## src/rtl/exc_sequencer.sv

```systemverilog
// Book-E exception/interrupt sequencer: arbitrates exception sources, saves state over the
// shared SPR write port, vectors through IVPR/IVORn and sequences rfi returns.
// Optional macro EXC_FLUSH_TIMEOUT_EN adds a bounded FLUSH wait with a sticky flush_timeout flag.
module exc_sequencer #(
    parameter logic [0:31] MSR_KEEP_MASK = 32'h0000_1000
) (
    input  logic        clk,
    input  logic        rst,
    input  logic        prog_err,
    input  logic [2:0]  prog_err_code,
    output logic        prog_ack,
    input  logic        sc_req,
    output logic        sc_ack,
    input  logic        dsi_req,
    output logic        dsi_ack,
    input  logic        dsi_is_store,
    input  logic        isi_req,
    output logic        isi_ack,
    input  logic        ext_irq,
    input  logic        rfi_req,
    output logic        rfi_ack,
    input  logic [0:31] exc_pc,
    input  logic [0:31] exc_dear,
    input  logic [0:31] MSR,
    input  logic        pipe_empty,
    output logic        flush,
    output logic [9:0]  spr_rsprn,
    input  logic [0:31] spr_rdata,
    output logic        spr_we,
    output logic [9:0]  spr_wsprn,
    output logic [0:31] spr_wdata,
    output logic        msr_we,
    output logic [0:31] msr_wdata,
    output logic        redirect,
    output logic [0:31] redirect_pc,
`ifdef EXC_FLUSH_TIMEOUT_EN
    output logic        flush_timeout,
`endif
    output logic        busy
);

    typedef enum logic [3:0] {
        IDLE, FLUSH, W_SRR0, W_SRR1, W_ESR, W_DEAR, RD_IVPR, RD_IVOR,
        VECTOR, RD_SRR0, RD_SRR1, RETURN
    } state_t;

    typedef enum logic [2:0] {
        SRC_ISI, SRC_DSI, SRC_PROG, SRC_SC, SRC_EXT, SRC_RFI
    } src_t;

    localparam logic [9:0] SPRN_SRR0 = 10'd26;
    localparam logic [9:0] SPRN_SRR1 = 10'd27;
    localparam logic [9:0] SPRN_DEAR = 10'd61;
    localparam logic [9:0] SPRN_ESR  = 10'd62;
    localparam logic [9:0] SPRN_IVPR = 10'd63;

    state_t      stateReg, stateNext;
    src_t        srcReg, reqSrc;
    logic        reqValid;
    logic [2:0]  codeReg;
    logic        storeReg;
    logic [0:31] pcReg, dearReg, msrReg;
    logic [0:31] dataAReg, dataBReg;   // IVPR/IVOR on entry, SRR0/SRR1 on rfi
    logic [9:0]  ivorSprn;
    logic [0:31] esrVal;
    logic        timeoutHit;

    // Fixed priority; external input qualified by the live MSR[EE]
    always_comb begin
        reqValid = 1'b1;
        reqSrc   = SRC_ISI;
        if (isi_req)                 reqSrc = SRC_ISI;
        else if (dsi_req)            reqSrc = SRC_DSI;
        else if (prog_err)           reqSrc = SRC_PROG;
        else if (sc_req)             reqSrc = SRC_SC;
        else if (ext_irq && MSR[16]) reqSrc = SRC_EXT;
        else if (rfi_req)            reqSrc = SRC_RFI;
        else                         reqValid = 1'b0;
    end

`ifdef EXC_FLUSH_TIMEOUT_EN
    logic [5:0] flushCntReg;
    assign timeoutHit = (flushCntReg == 6'd62);

    always_ff @(posedge clk or negedge rst) begin
        if (!rst) begin
            flushCntReg   <= '0;
            flush_timeout <= 1'b0;
        end else if (stateReg == FLUSH && !pipe_empty) begin
            flushCntReg <= flushCntReg + 6'd1;
            if (timeoutHit) flush_timeout <= 1'b1;
        end else begin
            flushCntReg <= '0;
        end
    end
`else
    assign timeoutHit = 1'b0;
`endif

    always_ff @(posedge clk or negedge rst) begin
        if (!rst) begin
            stateReg <= IDLE;
            srcReg   <= SRC_ISI;
            codeReg  <= '0;
            storeReg <= 1'b0;
            pcReg    <= '0;
            dearReg  <= '0;
            msrReg   <= '0;
            dataAReg <= '0;
            dataBReg <= '0;
        end else begin
            stateReg <= stateNext;
            if (stateReg == IDLE && reqValid) begin
                srcReg   <= reqSrc;
                codeReg  <= prog_err_code;
                storeReg <= dsi_is_store;
                pcReg    <= exc_pc;
                dearReg  <= exc_dear;
                msrReg   <= MSR;
            end
            if (stateReg == RD_IVPR || stateReg == RD_SRR0) dataAReg <= spr_rdata;
            if (stateReg == RD_IVOR || stateReg == RD_SRR1) dataBReg <= spr_rdata;
        end
    end

    always_comb begin
        stateNext = stateReg;
        case (stateReg)
            IDLE:    if (reqValid) stateNext = FLUSH;
            FLUSH:   if (pipe_empty || timeoutHit)
                         stateNext = (srcReg == SRC_RFI) ? RD_SRR0 : W_SRR0;
            W_SRR0:  stateNext = W_SRR1;
            W_SRR1:  stateNext = (srcReg == SRC_PROG || srcReg == SRC_DSI) ? W_ESR : RD_IVPR;
            W_ESR:   stateNext = (srcReg == SRC_DSI) ? W_DEAR : RD_IVPR;
            W_DEAR:  stateNext = RD_IVPR;
            RD_IVPR: stateNext = RD_IVOR;
            RD_IVOR: stateNext = VECTOR;
            VECTOR:  stateNext = IDLE;
            RD_SRR0: stateNext = RD_SRR1;
            RD_SRR1: stateNext = RETURN;
            RETURN:  stateNext = IDLE;
            default: stateNext = IDLE;
        endcase
    end

    always_comb begin
        case (srcReg)
            SRC_ISI:  ivorSprn = 10'd403;
            SRC_DSI:  ivorSprn = 10'd402;
            SRC_PROG: ivorSprn = 10'd406;
            SRC_SC:   ivorSprn = 10'd408;
            default:  ivorSprn = 10'd404;
        endcase
        esrVal = '0;
        if (srcReg == SRC_PROG) begin
            esrVal[4] = codeReg[2];
            esrVal[5] = codeReg[1];
            esrVal[6] = codeReg[0];
        end
        if (srcReg == SRC_DSI) esrVal[8] = storeReg;
    end

    always_comb begin
        busy        = (stateReg != IDLE);
        flush       = (stateReg != IDLE);
        spr_rsprn   = '0;
        spr_we      = 1'b0;
        spr_wsprn   = '0;
        spr_wdata   = '0;
        msr_we      = 1'b0;
        msr_wdata   = '0;
        redirect    = 1'b0;
        redirect_pc = '0;
        prog_ack    = 1'b0;
        sc_ack      = 1'b0;
        dsi_ack     = 1'b0;
        isi_ack     = 1'b0;
        rfi_ack     = 1'b0;
        case (stateReg)
            W_SRR0:  begin spr_we = 1'b1; spr_wsprn = SPRN_SRR0; spr_wdata = pcReg;   end
            W_SRR1:  begin spr_we = 1'b1; spr_wsprn = SPRN_SRR1; spr_wdata = msrReg;  end
            W_ESR:   begin spr_we = 1'b1; spr_wsprn = SPRN_ESR;  spr_wdata = esrVal;  end
            W_DEAR:  begin spr_we = 1'b1; spr_wsprn = SPRN_DEAR; spr_wdata = dearReg; end
            RD_IVPR: spr_rsprn = SPRN_IVPR;
            RD_IVOR: spr_rsprn = ivorSprn;
            RD_SRR0: spr_rsprn = SPRN_SRR0;
            RD_SRR1: spr_rsprn = SPRN_SRR1;
            VECTOR: begin
                redirect    = 1'b1;
                redirect_pc = {dataAReg[0:15], dataBReg[16:27], 4'b0000};
                msr_we      = 1'b1;
                msr_wdata   = msrReg & MSR_KEEP_MASK;
                isi_ack     = (srcReg == SRC_ISI);
                dsi_ack     = (srcReg == SRC_DSI);
                prog_ack    = (srcReg == SRC_PROG);
                sc_ack      = (srcReg == SRC_SC);
            end
            RETURN: begin
                redirect    = 1'b1;
                redirect_pc = dataAReg;
                msr_we      = 1'b1;
                msr_wdata   = dataBReg;
                rfi_ack     = 1'b1;
            end
            default: ;
        endcase
    end

endmodule

```

## config.mk

```make
export PLATFORM = asap7
export DESIGN_NAME = exc_sequencer
export DESIGN_NICKNAME = d
export VERILOG_FILES = /design/src/rtl/exc_sequencer.sv
export SDC_FILE = /design/constraint.sdc
export NUM_CORES = 1
export LEC_CHECK = 0
export ABC_CLOCK_PERIOD_IN_PS = 378
export BUFFER_PORTS_ARGS = -buffer_cell BUFx2_ASAP7_75t_R
export CAP_MARGIN = 20
export CELL_PAD_IN_SITES_DETAIL_PLACEMENT = 1
export CELL_PAD_IN_SITES_GLOBAL_PLACEMENT = 2
export CORE_ASPECT_RATIO = 1.5
export CORE_UTILIZATION = 35
export CORNER = TC
export DETAILED_ROUTE_END_ITERATION = 7
export GPL_ROUTABILITY_DRIVEN = 0
export PLACE_DENSITY = 0.88
export SYNTH_ARGS = -nofsm -noshare
export SYNTH_HDL_FRONTEND = slang
export SYNTH_SLANG_ARGS = --single-unit
```

## constraint.sdc

```tcl
# times in ps, capacitances in fF
create_clock -name clk -period 378 [get_ports clk]
set_clock_uncertainty 15 [all_clocks]
set_input_delay 37.8 -clock clk [delete_from_list [all_inputs] [get_ports clk]]
set_output_delay 37.8 -clock clk [all_outputs]
set_load 1 [all_outputs]
```

==> results of run 1 <==
final cells by class:
type | instances | area, um2
fill | 2555 | 154.2
timing repair buffer | 742 | 58.26
clock inverter | 13 | 2.158
sequential | 171 | 64.82
clock buffer | 19 | 5.453
tap | 170 | 4.957
inverter | 44 | 2.347
tie | 177 | 7.742
multi-input combinational | 510 | 50.80
per-layer routing:
layer  GRT usage, %  share of wire, %  vias to the layer above  routed length (um)
M1                -                 -                     4224                   -
M2            22.07                32                     6478                1446
M3            23.57                53                      973                2409
M4            4.358                11                      148                 519
M5            2.961               3.4                        0                 156
M6                0                 0                        0                   0
M7                0                 0                        -                   0
state kept, by name, indices dropped and copies added (netlist names):
register / count
dataAReg: 32
dataBReg: 32
dearReg: 32
msrReg: 32
pcReg: 32
stateReg: 4
codeReg: 3
srcReg: 3
storeReg: 1
cell usage in the layout, fill, tap and decap left out, types with 4 or more instances in the layout:
cell,n
AND3x1,5
OAI22x1,13
OA222x2,32
BUFx10,4
AO21x1,124
OAI21x1,5
BUFx6f,19
TIEHIx1,171
INVx1,17
OR3x1,5
NAND2x2,4
BUFx2,638
OR2x2,4
INVx3,5
NOR2x1,186
NAND2x1,37
TIELOx1,6
AO21x2,22
OA21x2,36
BUFx16f,17
AND2x2,6
INVx2,25
DFFASRHQNx1,171
BUFx3,77
OR4x1,4
AND2x4,8
critical path, cell delays in order (launching register included):
cell and delay, ps:
DFFASRHQNx1 77, BUFx3 36, BUFx6f 21, AND2x4 19, OR2x2 24, AO21x1 25, AO21x1 25, BUFx3 20
power by group through the flow:
stage	Clock [mW]	Sequential [mW]	Combinational (mW)
2_1_floorplan	0	1.12	1.20
3_5_place_dp	0	1.18	1.37
5_1_grt	0.600	1.18	2.04
6_report	0.580	1.17	1.96
4_1_cts	0.582	1.16	1.68
3_3_place_gp	0	1.17	1.36
worst paths after layout:
check	from	endpoint	slack, ps	cells past startpoint
min in group asynchronous	rst	dearReg[4]	13	5
worst max register to register	stateReg[0]	msrReg[13]	6	8
worst min-delay path	spr_rdata[23]	dataAReg[23]	2	4
max in group asynchronous	rst	dataBReg[14]	232	6
worst max-delay path	stateReg[0]	spr_rsprn[3]	-3	7
worst min register to register	dataBReg[3]	dataBReg[3]	58	2
what timing repair did:
action / in CTS / in global routing
gates resized for setup: 19 / 97
cloned: 3 / 5
setup buffers: 13 / 13
endpoints found under the hold margin: 226 / 144
hold buffers: 281 / 143
pin swaps: 3 / 40
setup endpoints to repair: 103 / 96
cell families after synthesis:
| kind of cell | Yosys count |
|---|---|
| simple gates | 268 |
| buf+inv | 116 |
| xor+xnor | 2 |
| compound gates | 239 |
| other cells | 2 |
| flops | 171 |
through the flow:
step / instances / TNS (ps)
3_5_place_dp: 1355 / 0
3_3_place_gp: 1355 / 0
5_1_grt: 1846 / -367.9
4_1_cts: 1684 / -19.73
2_1_floorplan: 973 / 0
6_report: 1846 / -6.124
==> flow_metrics.tcl, run 1 <==
set metrics [dict create \
    worst_setup_start_kind "register" \
    synth.top_cells.by_area "DFFASRHQNx1 52%, NOR2x1 13%, AO21x1 8.8%" \
    dp_hpwl_um 2351 \
    route.final.wire_length_um 4532 \
    detailedPlace.worstSlack_ps 45.53 \
    diodes 0 \
    run_status "complete, but fails checks" \
    relSlewSlack_pct 64.02 \
    synthMostInstantiatedCell "NOR2x1" \
    core_region_area_um2 350.7 \
    design_power_mw 3.711 \
    grt_util_all_layers_pct 10.88 \
    synth_top_cell_area_share_pct 52.33 \
    p_int_mw 2.344 \
    synth.yosys.seq_area_share_pct 52.33 \
    clk-insertion-delay-late_ps 80 \
    synth_top_flop_cell "DFFASRHQNx1" \
    cts.reportedPaths.clkPinSlew_ps 13 \
    route.detailed.wl_per_inst_um 2.455 \
    setup_slack_ps -2.899 \
    final_antenna_net_count 0 \
    power.switching_mw 1.367 \
    max_clock_freq_mhz 2625 \
    netlist_instances 798 \
    post_synth.cell_area_avg_um2 0.1552 \
    floorplan.die_area_um2 434.7 \
    netlist_area_pre_place_um2 123.9 \
    gr-total-overflow 0 \
    power.leakage_nw 155.3 \
    vias 11820 \
    max_slew.worst_pin.slew_ps 115.1 \
    ios 267 \
    power.combinational.fraction_pct 52.8 \
    clock_sinks 171 \
    synthesized_area_fraction_occupied_by_and_or_nand_nor_cells_pct 19.21 \
    post-route-period-util_pct 100.8 \
    failed_checks "negative setup slack" \
    num_rows 85 \
    sequential_share_of_power_pct 31.6 \
    layout.nets 1804 \
    die_h_um 25.04 \
    synth-adder-area-share_pct 0 \
    synth_common_cells "188 x NOR2x1, 171 x DFFASRHQNx1, 125 x AO21x1" \
    tritoncts "built" \
    final_core_utilization_pct 56.04 \
    wire_length_of_the_first_global_routing_pass_um 5909 \
    first_iter_violations 231 \
    cts_made_buffers 17 \
    yosys.area.top_type "DFFASRHQNx1" \
    compound_gate_fraction_of_synth_area_pct 20.79 \
    hold_viol_final 0 \
    max-cap-violations 0 \
    timing.final.setup_violations 4 \
    synth-xor-area-share_pct 0.2589 \
    power.density_cell_area_nw_per_um2 18880 \
    critical_path_start_end_classification "register to output pin" \
    switching_share_pct 36.83 \
    clk_root_buffer_cell "BUFx8" \
    detailed_place.area_um2 151.4 \
    crit_path_end_kind "output pin" \
    h-tree-depth 4 \
    first_global_vias 10650 \
    netlist-cell-type-count 33 \
    yosys_register_bits 171 \
    detail_route.first_pass.iterations 4 \
    combinational_family_with_the_most_area_after_synthesis "compound AO/OA/AOI/OAI gates" \
    area.growth.synth_to_final_pct 58.66 \
    final_layout_size_suffix_gt1_share_pct 55.13 \
    max-vdd-ir-drop_v 0.006105 \
    post-route-min-period_ps 380.9 \
    floorplan.die.width_um 17.36 \
    final_design_area_no_fill_um2 196.5 \
    yosysWarnings 1 \
    viasPerCell 6.405 \
    worst-endpoint-required_ps 325 \
    drt_drc_violations_left 0 \
    power.share.clock_pct 15.6 \
    cts_buffer_depth 2 \
    largest_net_degree_at_the_start_of_global_routing 64 \
    proportion_of_register_bits_with_asynchronous_set_or_reset_after_synthesis_pct 100.0 \
    grt_setup_unrepaired "yes" \
    cp.arrival_ps 328 \
    cp_max_fo 5 \
    final_max_slew_viol_count 0 \
    min_path_type "input port to register" \
    port_buffers 260 \
    final.hold.worst_slack_ps 2.437 \
    initial_utilization_pct 35.32 \
]
(Power assumes the default switching activity.)
==> run 2, diff against run 1 <==
- CORE_ASPECT_RATIO: 1.5 -> default
- HOLD_SLACK_MARGIN: default -> 3.0
==> flow_metrics.tcl, run 2 (same netlist as run 1, synthesis figures left out) <==
set metrics [dict create \
    final_non_filler_cells 1914 \
    gr-total-overflow 0 \
    crit_path_end_kind "output pin" \
    core_region_area_um2 349.1 \
    area.growth.synth_to_final_pct 64.29 \
    failed_checks "negative setup slack" \
    regToRegEndpoint "dataAReg[7]" \
    wire_length_of_the_first_global_routing_pass_um 5823 \
    num_rows 69 \
    vias 12370 \
    h-tree-depth 4 \
    route.detailed.wl_per_inst_um 2.485 \
    worst-endpoint-required_ps 325 \
    power.density_cell_area_nw_per_um2 18000 \
    post-route-period-util_pct 104.4 \
    sequential_share_of_power_pct 32.2 \
    post-route-min-period_ps 394.6 \
    power.combinational.fraction_pct 55.7 \
    placed_cells 1321 \
    first_global_vias 10420 \
    dr_wl_m4_um 595 \
    detailed_place.area_um2 150.1 \
    run_status "complete, but fails checks" \
    cts_buffer_depth 2 \
    ios 267 \
    clk_root_buffer_cell "BUFx4" \
    routedLengthm2_um 1514 \
    switching_share_pct 37.59 \
    cp.arrival_ps 342 \
    fill_cells 2649 \
    cp_max_fo 8 \
    floorplan.die_area_um2 433.1 \
    drt_drc_violations_left 0 \
    max-cap-violations 0 \
    r2r_startpoint "stateReg[1]" \
    layout.nets 1904 \
    grt_util_all_layers_pct 10.78 \
    power.switching_mw 1.377 \
    min_path_type "input port to register" \
    viasPerCell 6.461 \
    timing.final.setup_violations 87 \
    route.final.wire_length_um 4757 \
    dp_hpwl_um 2259 \
    detail_route.first_pass.iterations 4 \
    mostFrequentLayoutCells "682 x BUFx2, 171 x NOR2x1, 171 x DFFASRHQNx1, 171 x TIEHIx1, 124 x AO21x1" \
    die_h_um 20.81 \
    power.leakage_nw 168.5 \
    final_antenna_net_count 0 \
    max-vdd-ir-drop_v 0.004840 \
    final_design_area_no_fill_um2 203.5 \
    clk-insertion-delay-late_ps 89 \
    max_clock_freq_mhz 2535 \
    worst_r2r_path_depth 10 \
    critical_path_start_end_classification "register to output pin" \
    cts_made_buffers 17 \
    final_max_slew_viol_count 0 \
    tritoncts "built" \
    min-delay-start "MSR[28]" \
    power.share.clock_pct 12.2 \
    relSlewSlack_pct 58.14 \
    largest_net_degree_at_the_start_of_global_routing 67 \
    port_buffers 260 \
    first_iter_violations 285 \
    cts.reportedPaths.clkPinSlew_ps 18 \
    diodes 0 \
    grt_setup_unrepaired "yes" \
    final_layout_size_suffix_gt1_share_pct 58.61 \
    wl_m3_um 2508 \
    floorplan.die.width_um 20.81 \
    setup_slack_ps -16.55 \
    mostFrequentLayoutCell "BUFx2" \
    initial_utilization_pct 35.48 \
    r2r_setup_slack_ps 20 \
    min_delay_worst_endpoint "msrReg[28]" \
    worst_setup_start_kind "register" \
    hold_viol_final 0 \
    final_core_utilization_pct 58.30 \
    p_int_mw 2.286 \
    max_slew.worst_pin.slew_ps 133.9 \
    clock_sinks 171 \
    hold_path_depth 5 \
]
## run 2: cell types whose count changed in the layout (fill, tap and decap cells not counted), moves of 3 or more
| cell | change |
|---|---|
| BUFx10 | +14 |
| BUFx12f | +7 |
| BUFx16f | -16 |
| BUFx2 | +44 |
| BUFx3 | +41 |
| BUFx6f | +8 |
| INVx1 | -3 |
| NOR2x1 | -15 |
| NOR2x2 | +15 |
## run 2: layer usage
metal / vias to the layer above / track usage [%]
M5: 2 / 2.728
M7: - / 0
M1: 4425 / -
M4: 163 / 5.441
M6: 0 / 0
M3: 1054 / 21.34
M2: 6723 / 23.40
## run 2: how the worst max path moves through the flow
stage                startpoint            to  slack [ps]
global route        stateReg[2]  spr_wdata[5]         -31
finish              stateReg[2]  spr_wdata[5]         -17
global placement    stateReg[2]  spr_wdata[4]          53
floorplan           stateReg[3]      redirect          67
CTS                 stateReg[2]  spr_wdata[5]         -16
detailed placement  stateReg[2]  spr_wdata[4]          50
## run 2: stage by stage
stage	power (mW)	hold slack (ps)	worst slack [ps]	setup TNS, ps
2_1_floorplan	2.319	1.637	66.67	0
3_3_place_gp	2.523	31.92	52.54	0
3_5_place_dp	2.539	32.47	50.05	0
4_1_cts	3.335	-46.45	-16.44	-402.8
5_1_grt	3.773	-0.2037	-30.70	-2163
6_report	3.663	6.270	-16.55	-771.9
## run 2: worst max-delay path, stage by stage (launching register included)
cell and delay, ps:
DFFASRHQNx1 64, BUFx6f 28, NAND2x2 11, OR3x2 51, BUFx6f 31, OA222x2 35, OAI21x1 9, BUFx3 21
## run 2: repair_timing
action	4_1_cts	5_1_grt
endpoints found under the setup margin	104	103
gates cloned	8	10
setup buffers	13	14
pin swaps	24	18
hold endpoints to repair	282	138
gates resized for setup	73	141
hold buffers	277	239
## run 2: cell type report
cell class | instances | area (um2) | share of cell area, %
well taps | 138 | 4.024 | 1.977
multi-input cells | 511 | 51.85 | 25.48
tie cells | 177 | 7.742 | 3.804
inverters | 44 | 2.464 | 1.211
flip-flops and latches | 171 | 64.82 | 31.85
clock buffers | 18 | 3.543 | 1.741
repair buffers | 841 | 67.29 | 33.06
clock inverters | 14 | 1.779 | 0.8740
## run 2: power by group through the flow
stage | Clock, mW | Sequential [mW] | Combinational, mW
2_1_floorplan | 0 | 1.12 | 1.20
3_3_place_gp | 0 | 1.17 | 1.35
3_5_place_dp | 0 | 1.17 | 1.37
4_1_cts | 0.448 | 1.15 | 1.74
5_1_grt | 0.465 | 1.19 | 2.12
6_report | 0.445 | 1.18 | 2.04
